$ cat src/rtl/seq_mul_pkg.sv
// seq_mul_pkg: shared state encoding and default operand width for the sequential multiplier
package seq_mul_pkg;
  localparam int DEF_WIDTH = 4;
  typedef enum logic [1:0] {IDLE, CALC, DONE} state_t;
endpackage

$ cat src/rtl/seq_mul_if.sv
// seq_mul_if: operand/product valid-ready bundle between a producer and the multiplier
interface seq_mul_if #(parameter int WIDTH = seq_mul_pkg::DEF_WIDTH);
  logic               in_valid;
  logic               in_ready;
  logic [WIDTH-1:0]   in_a;
  logic [WIDTH-1:0]   in_b;
  logic               in_signed;
  logic               out_valid;
  logic               out_ready;
  logic [2*WIDTH-1:0] out_p;
  logic               busy;
  modport master (output in_valid, in_a, in_b, in_signed, out_ready, input in_ready, out_valid, out_p, busy);
  modport slave  (input in_valid, in_a, in_b, in_signed, out_ready, output in_ready, out_valid, out_p, busy);
endinterface

$ cat src/rtl/seq_mul_mul_abs.sv
// mul_abs: splits an operand into unsigned magnitude and sign; -2^(W-1) maps to 2^(W-1)
module mul_abs #(parameter int WIDTH = 4) (
  input  logic [WIDTH-1:0] x,
  input  logic             is_signed,
  output logic [WIDTH-1:0] mag,
  output logic             sign
);
  always_comb begin
    sign = is_signed & x[WIDTH-1];
    mag  = sign ? -x : x;
  end
endmodule

$ cat src/rtl/seq_mul.sv
// seq_mul: shift-add multiplier on magnitudes, one operation in flight, sign applied on exit
module seq_mul
  import seq_mul_pkg::*;
#(
  parameter int WIDTH      = DEF_WIDTH,
  parameter bit EARLY_EXIT = 1'b0
) (
  input logic     clk,
  input logic     rst,
  seq_mul_if.slave bus
);
  localparam int W2 = 2 * WIDTH;
  localparam int CW = $clog2(WIDTH + 1);
  state_t            state;
  logic [W2-1:0]     mcand, acc, acc_n;
  logic [WIDTH-1:0]  mplier, mag_a, mag_b;
  logic [CW-1:0]     cnt, cnt_n;
  logic              neg, sa, sb, accept, last;
  mul_abs #(.WIDTH(WIDTH)) u_abs_a (.x(bus.in_a), .is_signed(bus.in_signed), .mag(mag_a), .sign(sa));
  mul_abs #(.WIDTH(WIDTH)) u_abs_b (.x(bus.in_b), .is_signed(bus.in_signed), .mag(mag_b), .sign(sb));
  // early exit looks at the multiplier as it will be after this cycle's shift
  always_comb begin
    accept = bus.in_valid & bus.in_ready;
    acc_n  = mplier[0] ? acc + mcand : acc;
    cnt_n  = cnt + 1'b1;
    last   = (cnt_n == CW'(WIDTH)) || (EARLY_EXIT && mplier[WIDTH-1:1] == '0);
  end
  always_ff @(posedge clk) begin
    if (rst) begin
      state         <= IDLE;
      mcand         <= '0;
      acc           <= '0;
      mplier        <= '0;
      cnt           <= '0;
      neg           <= 1'b0;
      bus.out_p     <= '0;
      bus.out_valid <= 1'b0;
      bus.in_ready  <= 1'b1;
      bus.busy      <= 1'b0;
    end else begin
      case (state)
        IDLE: if (accept) begin
          mcand        <= {{WIDTH{1'b0}}, mag_a};
          mplier       <= mag_b;
          acc          <= '0;
          cnt          <= '0;
          neg          <= sa ^ sb;
          bus.in_ready <= 1'b0;
          bus.busy     <= 1'b1;
          state        <= CALC;
        end
        CALC: begin
          acc    <= acc_n;
          mcand  <= mcand << 1;
          mplier <= mplier >> 1;
          cnt    <= cnt_n;
          if (last) begin
            bus.out_p     <= neg ? -acc_n : acc_n;
            bus.out_valid <= 1'b1;
            state         <= DONE;
          end
        end
        DONE: if (bus.out_ready) begin
          bus.out_valid <= 1'b0;
          bus.busy      <= 1'b0;
          bus.in_ready  <= 1'b1;
          state         <= IDLE;
        end
        default: state <= IDLE;
      endcase
    end
  end
endmodule

$ cat src/flat_wrapper.sv
// flat-port wrapper written by rule: the top's interface ports become plain ports
module seq_mul_flat import seq_mul_pkg::*;
#(
  parameter int WIDTH      = DEF_WIDTH,
  parameter bit EARLY_EXIT = 1'b0
)
  (clk, rst, bus_in_valid, bus_in_a, bus_in_b, bus_in_signed, bus_out_ready, bus_in_ready, bus_out_valid, bus_out_p, bus_busy);
  seq_mul_if #(.WIDTH(WIDTH)) bus_i ();
  input logic clk;
  input logic rst;
  input wire logic [$bits(bus_i.in_valid)-1:0] bus_in_valid;
  input wire logic [$bits(bus_i.in_a)-1:0] bus_in_a;
  input wire logic [$bits(bus_i.in_b)-1:0] bus_in_b;
  input wire logic [$bits(bus_i.in_signed)-1:0] bus_in_signed;
  input wire logic [$bits(bus_i.out_ready)-1:0] bus_out_ready;
  output wire logic [$bits(bus_i.in_ready)-1:0] bus_in_ready;
  output wire logic [$bits(bus_i.out_valid)-1:0] bus_out_valid;
  output wire logic [$bits(bus_i.out_p)-1:0] bus_out_p;
  output wire logic [$bits(bus_i.busy)-1:0] bus_busy;
  assign bus_i.in_valid = bus_in_valid;
  assign bus_i.in_a = bus_in_a;
  assign bus_i.in_b = bus_in_b;
  assign bus_i.in_signed = bus_in_signed;
  assign bus_i.out_ready = bus_out_ready;
  assign bus_in_ready = bus_i.in_ready;
  assign bus_out_valid = bus_i.out_valid;
  assign bus_out_p = bus_i.out_p;
  assign bus_busy = bus_i.busy;
  seq_mul #(.WIDTH(WIDTH), .EARLY_EXIT(EARLY_EXIT)) u_core (.clk(clk), .rst(rst), .bus(bus_i));
endmodule
$ cat config.mk
export PLATFORM = asap7
export DESIGN_NAME = seq_mul_flat
export DESIGN_NICKNAME = d
export VERILOG_FILES = /design/src/rtl/seq_mul_pkg.sv /design/src/rtl/seq_mul_if.sv /design/src/rtl/seq_mul_mul_abs.sv /design/src/rtl/seq_mul.sv /design/src/flat_wrapper.sv
export SDC_FILE = /design/constraint.sdc
export NUM_CORES = 1
export LEC_CHECK = 0
export ABC_AREA = 1
export BUFFER_PORTS_ARGS = -buffer_cell BUFx2_ASAP7_75t_R
export CORE_UTILIZATION = 49
export CORNER = TC
export CTS_CLUSTER_SIZE = 12
export DETAILED_ROUTE_END_ITERATION = 8
export PLACE_DENSITY = 0.7
export SLEW_MARGIN = 20
export SYNTH_ARGS = -nofsm -noshare
export SYNTH_HDL_FRONTEND = slang
export SYNTH_SLANG_ARGS = --single-unit
export TNS_END_PERCENT = 10
$ cat constraint.sdc
# times in ps, capacitances in fF
create_clock -name clk -period 410 [get_ports clk]
set_input_delay 41 -clock clk [delete_from_list [all_inputs] [get_ports clk]]
set_output_delay 41 -clock clk [all_outputs]
set_load 2 [all_outputs]
# After elaboration in Yosys (flattened, before gate mapping)
# Cells that the tools add are included.
[word_totals] input_bits=13 out_inout_bits=11 reg_bits=37 wordCells=59
[classes] n_bitwise=4 n_eq_ne=6 mux=24 reduce_logical=10 n_addsub=5
[ops] op="2-to-1 mux 8 bit" n=4
[ops] op="one-hot mux 8 bit (2 select lines)" n=2
[ops] op="2-to-1 mux 4 bit" n=3
[ops] op="AND reduction 3 bit" n=3
[ops] op="adder 8 bit" n=1
[ops] op="negator 4 bit" n=2
[ops] op="negator 8 bit" n=1
[ops] op="one-hot mux 4 bit (2 select lines)" n=1
[ops] op="2-to-1 mux 2 bit" n=3
[ops] op="one-hot mux 1 bit (2 select lines)" n=3
[ops] op="one-hot mux 2 bit (3 select lines)" n=1
[ops] op="one-hot mux 3 bit (2 select lines)" n=1
[ops] op="AND reduction 2 bit" n=3
[ops] op="nonzero test 2 bit" n=3
[ops] op="2-to-1 mux 1 bit" n=5
[ops] op="inequality test 2 x 1 -> 1 bit, second input constant" n=2
[ops] op="adder 3 x 1 -> 3 bit, second input constant" n=1
[ops] op="AND 1 bit" n=3
[ops] op="== test 3 bit, second input constant" n=1
[ops] op="2-to-1 mux 3 bit" n=1
[ops] op="== test 2 x 1 -> 1 bit, second input constant" n=1
[ops] op="== test 2 bit, second input constant" n=1
[ops] op="zero test 2 bit" n=1
[ops] op="inequality test 2 bit, second input constant" n=1
[ops] op="bitwise XOR 1 bit" n=1

# Logic depth before layout (Yosys ltp)
# Gate-level depths: netlist of run 1.
[logic_depth] word_depth=4 mapped_depth=13 depth_no_buf=12

# Modules after synthesis
# Synthesis of run 1 repeated with hierarchy kept, for this count alone.
[hier_totals] cells_unflattened=313 hier_area_um2=37.573
[modules_own_cells] mod="seq_mul" area_each_um2=34.190 n_inst=1 cells_per_inst=281 seq_area_each_um2=10.789
[modules_own_cells] mod="mul_abs" area_each_um2=1.691 n_inst=2 cells_per_inst=16 seq_area_each_um2=0.000

# Worst setup path before layout of run 1
# Ideal clock, no wire load.
[synth_path] path_type="register to register" startpoint="register u_core.acc[0]" endpoint="register u_core.bus.out_p[5] (netlist name)" required_ps=390.0 path_stages_with_launch=11 arrival_ps=323.1 path_slack_ps=66.9 setup_time_ps=20.0 period_less_slack_ps=343.1 path_buffers=0 cell_sequence="DFFHQNx1 > NOR2x2 > FAx1 > AO21x2 > NAND2x2 > NOR2x2 > NAND2x2 > NOR2x2 > NOR2x1 > XNOR2x1 > OA21x2"
[synth_between] elab_chain_cells=4
[synth_lines] item="from (decl)" line="seq_mul.sv:15" text="logic [W2-1:0] mcand, acc, acc_n;"
[synth_lines] item="from (signal assigned)" line="seq_mul.sv:53" text="acc <= acc_n;"
[synth_lines] item="adder 8 bit" line="seq_mul.sv:24" text="acc_n = mplier[0] ? acc + mcand : acc;"
[synth_lines] item="2-to-1 mux 8 bit (*)" line="seq_mul.sv:24"
[synth_lines] item="negator 8 bit" line="seq_mul.sv:58" text="bus.out_p <= neg ? -acc_n : acc_n;"
[synth_lines] item="2-to-1 mux 8 bit (*)" line="seq_mul.sv:58"
# Mark *: on every way between the ends. The rest lies on a longest branch, timed or not.
# A chain may end at the register's enable or synchronous reset.

# Worst setup path after layout of run 1
[layout_path] startpoint="register u_core.acc[0]" endpoint="register u_core.bus.out_p[5] (netlist name)"
[layout_between] elab_chain_cells=4
[layout_lines] item="adder 8 bit" line="seq_mul.sv:24"
[layout_lines] item="2-to-1 mux 8 bit (*)" line="seq_mul.sv:24"
[layout_lines] item="negator 8 bit" line="seq_mul.sv:58"
[layout_lines] item="2-to-1 mux 8 bit (*)" line="seq_mul.sv:58"
# Marks and branches as above.

==> flow_metrics.tcl, run 1 <==
set metrics [dict create \
    crit_chain "NOR2x2 -> FAx1 -> AO21x2 -> NAND2x2 -> NOR2x2 -> NAND2x2 -> NOR2x2 -> NOR2x1 -> XNOR2x1 -> OA21x2" \
    first_pass_iters 3 \
    crit_top_cell "NOR2x2" \
    die_w_um 10.21 \
    yosysWarnings 1 \
    layout_commonest_cell "INVx1" \
    grt_pass1_wl_um 898 \
    synth_seq_cells 37 \
    syn_to_final_growth_pct 10.50 \
    die_h_um 10.21 \
    critPathMaxFanout 4 \
    critPathMaxStageDelay_ps 81 \
    coreArea_um2 66.05 \
    critPathKind "register to register" \
    cp.arrival_ps 405 \
    setup_tns_ps 0 \
    cts_root_buf "BUFx2" \
    timing.reg2reg.setup_slack_ps 49 \
    overflow 0 \
    post-route-util_pct 55.28 \
    r2r_start "u_core.acc[0]$_SDFFE_PP0P_" \
    crit_path_start_kind "register" \
    viasPerCell 6.210 \
    r2r_end "u_core.bus.out_p[5]$_SDFFE_PP0P_" \
    die-area_um2 104.3 \
    ys_seq_area_share_pct 32.66 \
    dp.cells 354 \
    synthCells 277 \
    final_cell_mix "INVx1 (51), DFFHQNx1 (37), BUFx2 (29)" \
    start_util_pct 50.02 \
    io_buffers 23 \
    cts.hold.buffers_added 0 \
    drive_above_1_share_pct 28.15 \
    fmax_ghz 2.768 \
    setup_violations 0 \
    min_path_type "input port to register" \
    grt_pass1_vias 2142 \
    peakVddDrop_mv 1.743 \
    ctsResizeCount 0 \
    rows 30 \
    rsz0062_at_grt "no" \
    drt-initial-drc-count 47 \
    maxCapViolCount 0 \
    cts_tree "done" \
    pin_count 24 \
    n_antenna_cell 0 \
    outcome "completed" \
    place_ws_ps 48.46 \
    slew_viol_final 0 \
    cts_made_buffers 5 \
    grt_start_max_net_pins 23 \
    crit_family "simple AND/OR/NAND/NOR gates" \
    vias 2248 \
    synth_cell_types 29 \
    whs_endpoint "u_core.mplier[1]$_SDFFE_PP0P_" \
    clock_skew_ps 6.026 \
    layout_min_cycle_time_ps 361.3 \
    postPlaceCellArea_um2 35.90 \
    cts_setup_buffers 0 \
    stdcell_count 362 \
    worst_pin_slew_ps 97.32 \
    p_per_area_mw_per_mm2 6481 \
    endpoint_kind "register" \
    critPathBufInv 0 \
    hp-start "rst" \
    hold_viol_final 0 \
    clk_pin_slew_worst_paths_ps 39 \
    h-tree-depth 2 \
    wl_per_cell_um 1.436 \
    clk_latency_ps 55 \
    finalCritPeriodShare_pct 88.12 \
    syn-cell-area_um2 33.04 \
    holdPathStages 2 \
    nNetsFinal 315 \
    drt_wl_total_um 520 \
    postLayoutCellArea_um2 36.51 \
    timing.hold.ws_ps 8.701 \
    dp_hpwl_um 423.7 \
    grtUsageTotal_pct 6.811 \
    setup_ws_ps 48.70 \
    timing.slew.headroom_pct 69.59 \
    power_mw 0.2366 \
    synth_area_per_cell_um2 0.1193 \
    crit_required_ps 453 \
    drc 0 \
    cts_sinks 37 \
    p_leak_nw 32.07 \
    reg2reg_depth 10 \
    nFillCells 387 \
    cts.path.max_buffers 2 \
    syn_nets 291 \
    antenna_left 0 \
    place.gp.congestion 0.5444 \
    slowest_stage "DFFHQNx1" \
]
-- how the worst max path moves through the flow --
stage                               startpoint                                to  slack, ps  cells after the start
floorplan           u_core.acc[0]$_SDFFE_PP0P_  u_core.bus.out_p[5]$_SDFFE_PP0P_         67                     10
global placement    u_core.acc[0]$_SDFFE_PP0P_  u_core.bus.out_p[5]$_SDFFE_PP0P_         54                     10
detailed placement  u_core.acc[0]$_SDFFE_PP0P_  u_core.bus.out_p[5]$_SDFFE_PP0P_         48                     10
CTS                 u_core.acc[0]$_SDFFE_PP0P_  u_core.bus.out_p[5]$_SDFFE_PP0P_         49                     10
global route        u_core.acc[0]$_SDFFE_PP0P_  u_core.bus.out_p[5]$_SDFFE_PP0P_         36                     10
finish              u_core.acc[0]$_SDFFE_PP0P_  u_core.bus.out_p[5]$_SDFFE_PP0P_         49                     10
-- cells in the mapped netlist --
cell type  number  share of area [%]
INVx1          51                6.8
DFFHQNx1       37                 33
AO21x1         26                6.9
NOR2x1         22                5.8
NAND2x1        19                5.0
AOI21x1        17                6.0
OAI21x1        14                4.9
AND2x2         11                2.9
AO32x1         11                3.9
OA21x2          8                2.5
XOR2x2          8                3.9
OAI22x1         7                3.1
AND3x1          5                1.3
BUFx2           5                1.1
NOR2x2          5                2.2
OA211x2         5                1.8
OR3x1           5                1.3
XNOR2x2         4                1.9
INVx2           3               0.53
OR2x2           3               0.79
BUFx6f          2               0.88
NAND2x2         2               0.88
AO21x2          1               0.31
BUFx3           1               0.26
FAx1            1               0.62
INVx4           1               0.26
MAJx2           1               0.40
XNOR2x1         1               0.53
XOR2x1          1               0.53
-- state kept, by name, summed over array words and instances (netlist names) --
name,flops
u_core.neg,1
u_core.state,2
u_core.acc,8
u_core.bus.out_p,8
u_core.bus.busy,1
u_core.mcand,8
u_core.bus.out_valid,1
u_core.bus.in_ready,1
u_core.mplier,4
u_core.cnt,3
-- power by group --
part / total (mW) / internal, mW / switching, mW
clock: 0.0559 / 0.0174 / 0.0385
combinational: 0.0606 / 0.0253 / 0.0352
sequential: 0.120 / 0.114 / 0.00641
total: 0.237 / 0.156 / 0.0801
-- routing by layer --
layer / GRT usage (%) / routed length, µm / up-vias
M1: - / - / 944
M7: 0 / 0 / -
M4: 2.724 / 35 / 19
M5: 1.835 / 12 / 0
M6: 0 / 0 / 0
M3: 13.68 / 257 / 68
M2: 14.90 / 214 / 1217
-- worst reg2reg max path: stages (launching register included) --
cell and delay, ps:
DFFHQNx1 81, NOR2x2 25, FAx1 69, AO21x2 38, NAND2x2 19, NOR2x2 18, NAND2x2 20, NOR2x2 16
NOR2x1 17, XNOR2x1 24, OA21x2 25
-- cells by family (layout without fill, tap and decap cells) --
kind of cell    after synthesis  in the layout  share of synthesized area, %
flops                        37             37                         32.66
fa+ha+maj                     2              2                         1.015
xor+xnor                     14             14                         6.884
buf+inv                      63             88                         9.797
simple gates                 72             72                         20.30
compound gates               89             89                         29.35
-- area by class of cell --
type | instances | area (µm²) | area share [%]
clock buffers | 6 | 0.4374 | 1.198
clock inverters | 2 | 0.1750 | 0.4792
inverters | 55 | 2.493 | 6.829
multi-input cells | 177 | 19.01 | 52.08
flip-flops and latches | 37 | 10.79 | 29.55
well taps | 60 | 1.750 | 4.792
repair buffers | 25 | 1.852 | 5.072
Note: power is estimated with default switching activity, not from simulation.
==> run 2, diff against run 1 <==
- ABC_CLOCK_PERIOD_IN_PS: not set -> 350
- clock period: 410 -> 350 ps (I/O delays scaled with it)
==> flow_metrics.tcl, run 2 (synthesis results as in run 1) <==
set metrics [dict create \
    outcome "completed" \
    viasPerCell 6.008 \
    postPlaceCellArea_um2 36.42 \
    cts_root_buf "BUFx2" \
    slowest_stage "DFFHQNx1" \
    p_sw_share_pct 29.88 \
    crit_top_cell "NOR2x2" \
    critPathMaxFanout 3 \
    cts.path.max_buffers 2 \
    holdPathStages 2 \
    cts_setup_buffers 0 \
    finalCritPeriodShare_pct 96.58 \
    hold_viol_final 0 \
    p_per_area_mw_per_mm2 8133 \
    critPathBufInv 0 \
    layout_min_cycle_time_ps 338.0 \
    nNetsFinal 325 \
    min_path_type "input port to register" \
    pin_count 24 \
    power.share.clock_pct 29.3 \
    peakVddDrop_mv 2.130 \
    antenna_left 0 \
    h-tree-depth 2 \
    drc 0 \
    cts_sinks 37 \
    setup_ws_ps 11.97 \
    place.gp.congestion 0.5346 \
    timing.slew.headroom_pct 75.60 \
    n_antenna_cell 0 \
    grtUsageTotal_pct 7.140 \
    setup_violations 0 \
    slew_viol_final 0 \
    fmax_ghz 2.958 \
    die-area_um2 104.3 \
    final_cell_mix "INVx1 (51), DFFHQNx1 (37), BUFx2 (28)" \
    vias 2229 \
    crit_family "simple AND/OR/NAND/NOR gates" \
    nFillCells 399 \
    postLayoutCellArea_um2 37.69 \
    grt_start_max_net_pins 14 \
    pwr-share-comb_pct 25.1 \
    grt_pass1_wl_um 940 \
    layout_commonest_cell "INVx1" \
    rsz0062_at_grt "no" \
    clk_pin_slew_worst_paths_ps 36 \
    first_pass_iters 3 \
    place_ws_ps 4.303 \
    clock_skew_ps 5.335 \
    post-route-util_pct 57.06 \
    die_w_um 10.21 \
    cts_made_buffers 5 \
    crit_path_start_kind "register" \
    top_regs "u_core.acc (8), u_core.bus.out_p (8), u_core.mcand (8)" \
    rows 30 \
    io_buffers 23 \
    ctsResizeCount 0 \
    p_leak_nw 34.25 \
    maxCapViolCount 0 \
    cts.hold.buffers_added 0 \
    grt_pass1_vias 2213 \
    p_switching_mw 0.09160 \
    dp_hpwl_um 437.9 \
    path_depth 10 \
    syn_to_final_growth_pct 14.08 \
    die_h_um 10.21 \
    endpoint_kind "register" \
    drt-initial-drc-count 31 \
    worst_pin_slew_ps 78.08 \
    clk_latency_ps 53 \
    cp.arrival_ps 381 \
    cts_tree "done" \
    overflow 0 \
    stdcell_count 371 \
    setup_tns_ps 0 \
    coreArea_um2 66.05 \
    critPathKind "register to register" \
    wl_per_cell_um 1.450 \
    crit_chain "NOR2x2 -> FAx1 -> AO21x2 -> NAND2x2 -> NOR2x2 -> NAND2x2 -> NOR2x2 -> NOR2x1 -> XNOR2x1 -> OA21x2" \
    crit_required_ps 393 \
    start_util_pct 50.02 \
    dp.cells 360 \
    seqPwrFrac_pct 45.5 \
    critPathMaxStageDelay_ps 69 \
    drt_wl_total_um 538 \
    drive_above_1_share_pct 30.23 \
    reg2reg_depth 10 \
    power.internal_mw 0.2149 \
]
-- run 2: cell count changes in the layout (fill, tap and decap cells not counted), sizes merged --
cell,before,now
BUF,31,42
INV,57,55
-- run 2: path summary, 6_finish.rpt --
check                                                  start                          endpoint  slack, ps
worst max-delay path            u_core.mcand[0]$_SDFFE_PP0P_  u_core.bus.out_p[5]$_SDFFE_PP0P_         12
worst min-delay path                                     rst     u_core.mplier[1]$_SDFFE_PP0P_          5
worst max register to register  u_core.mcand[0]$_SDFFE_PP0P_  u_core.bus.out_p[5]$_SDFFE_PP0P_         12
worst min register to register  u_core.mcand[7]$_SDFFE_PP0P_      u_core.mcand[7]$_SDFFE_PP0P_         54
-- run 2: final cells by class --
| type | count | area, µm² | share of cell area (%) |
|---|---|---|---|
| Tap cell | 60 | 1.750 | 4.642 |
| Multi-Input combinational cell | 177 | 19.01 | 50.44 |
| Timing Repair Buffer | 35 | 2.726 | 7.234 |
| Inverter | 55 | 2.493 | 6.615 |
| Sequential cell | 37 | 10.79 | 28.63 |
| Clock buffer | 7 | 0.9185 | 2.437 |
-- run 2: per-layer routing --
layer | up-vias | wire, µm | global-route usage (%)
M1 | 962 | - | -
M2 | 1175 | 218 | 15.52
M3 | 78 | 268 | 14.39
M4 | 14 | 38 | 2.925
M5 | 0 | 13 | 1.877
M6 | 0 | 0 | 0
M7 | - | 0 | 0
-- run 2: power groups by stage --
| stage | combinational [mW] | sequential (mW) | clock, mW |
|---|---|---|---|
| after CTS | 0.0753 | 0.140 | 0.0907 |
| after global routing | 0.0812 | 0.140 | 0.0946 |
| after global placement | 0.0747 | 0.145 | 0 |
| final | 0.0770 | 0.140 | 0.0899 |
| after detailed placement | 0.0752 | 0.145 | 0 |
| after floorplan | 0.0656 | 0.143 | 0 |
-- run 2: stage by stage --
| stage | hold WS, ps | power, mW |
|---|---|---|
| 2_1_floorplan | 45.42 | 0.2091 |
| 3_3_place_gp | 53.69 | 0.2199 |
| 3_5_place_dp | 54.31 | 0.2205 |
| 4_1_cts | 3.985 | 0.3057 |
| 5_1_grt | 2.429 | 0.3158 |
| 6_report | 5.124 | 0.3065 |
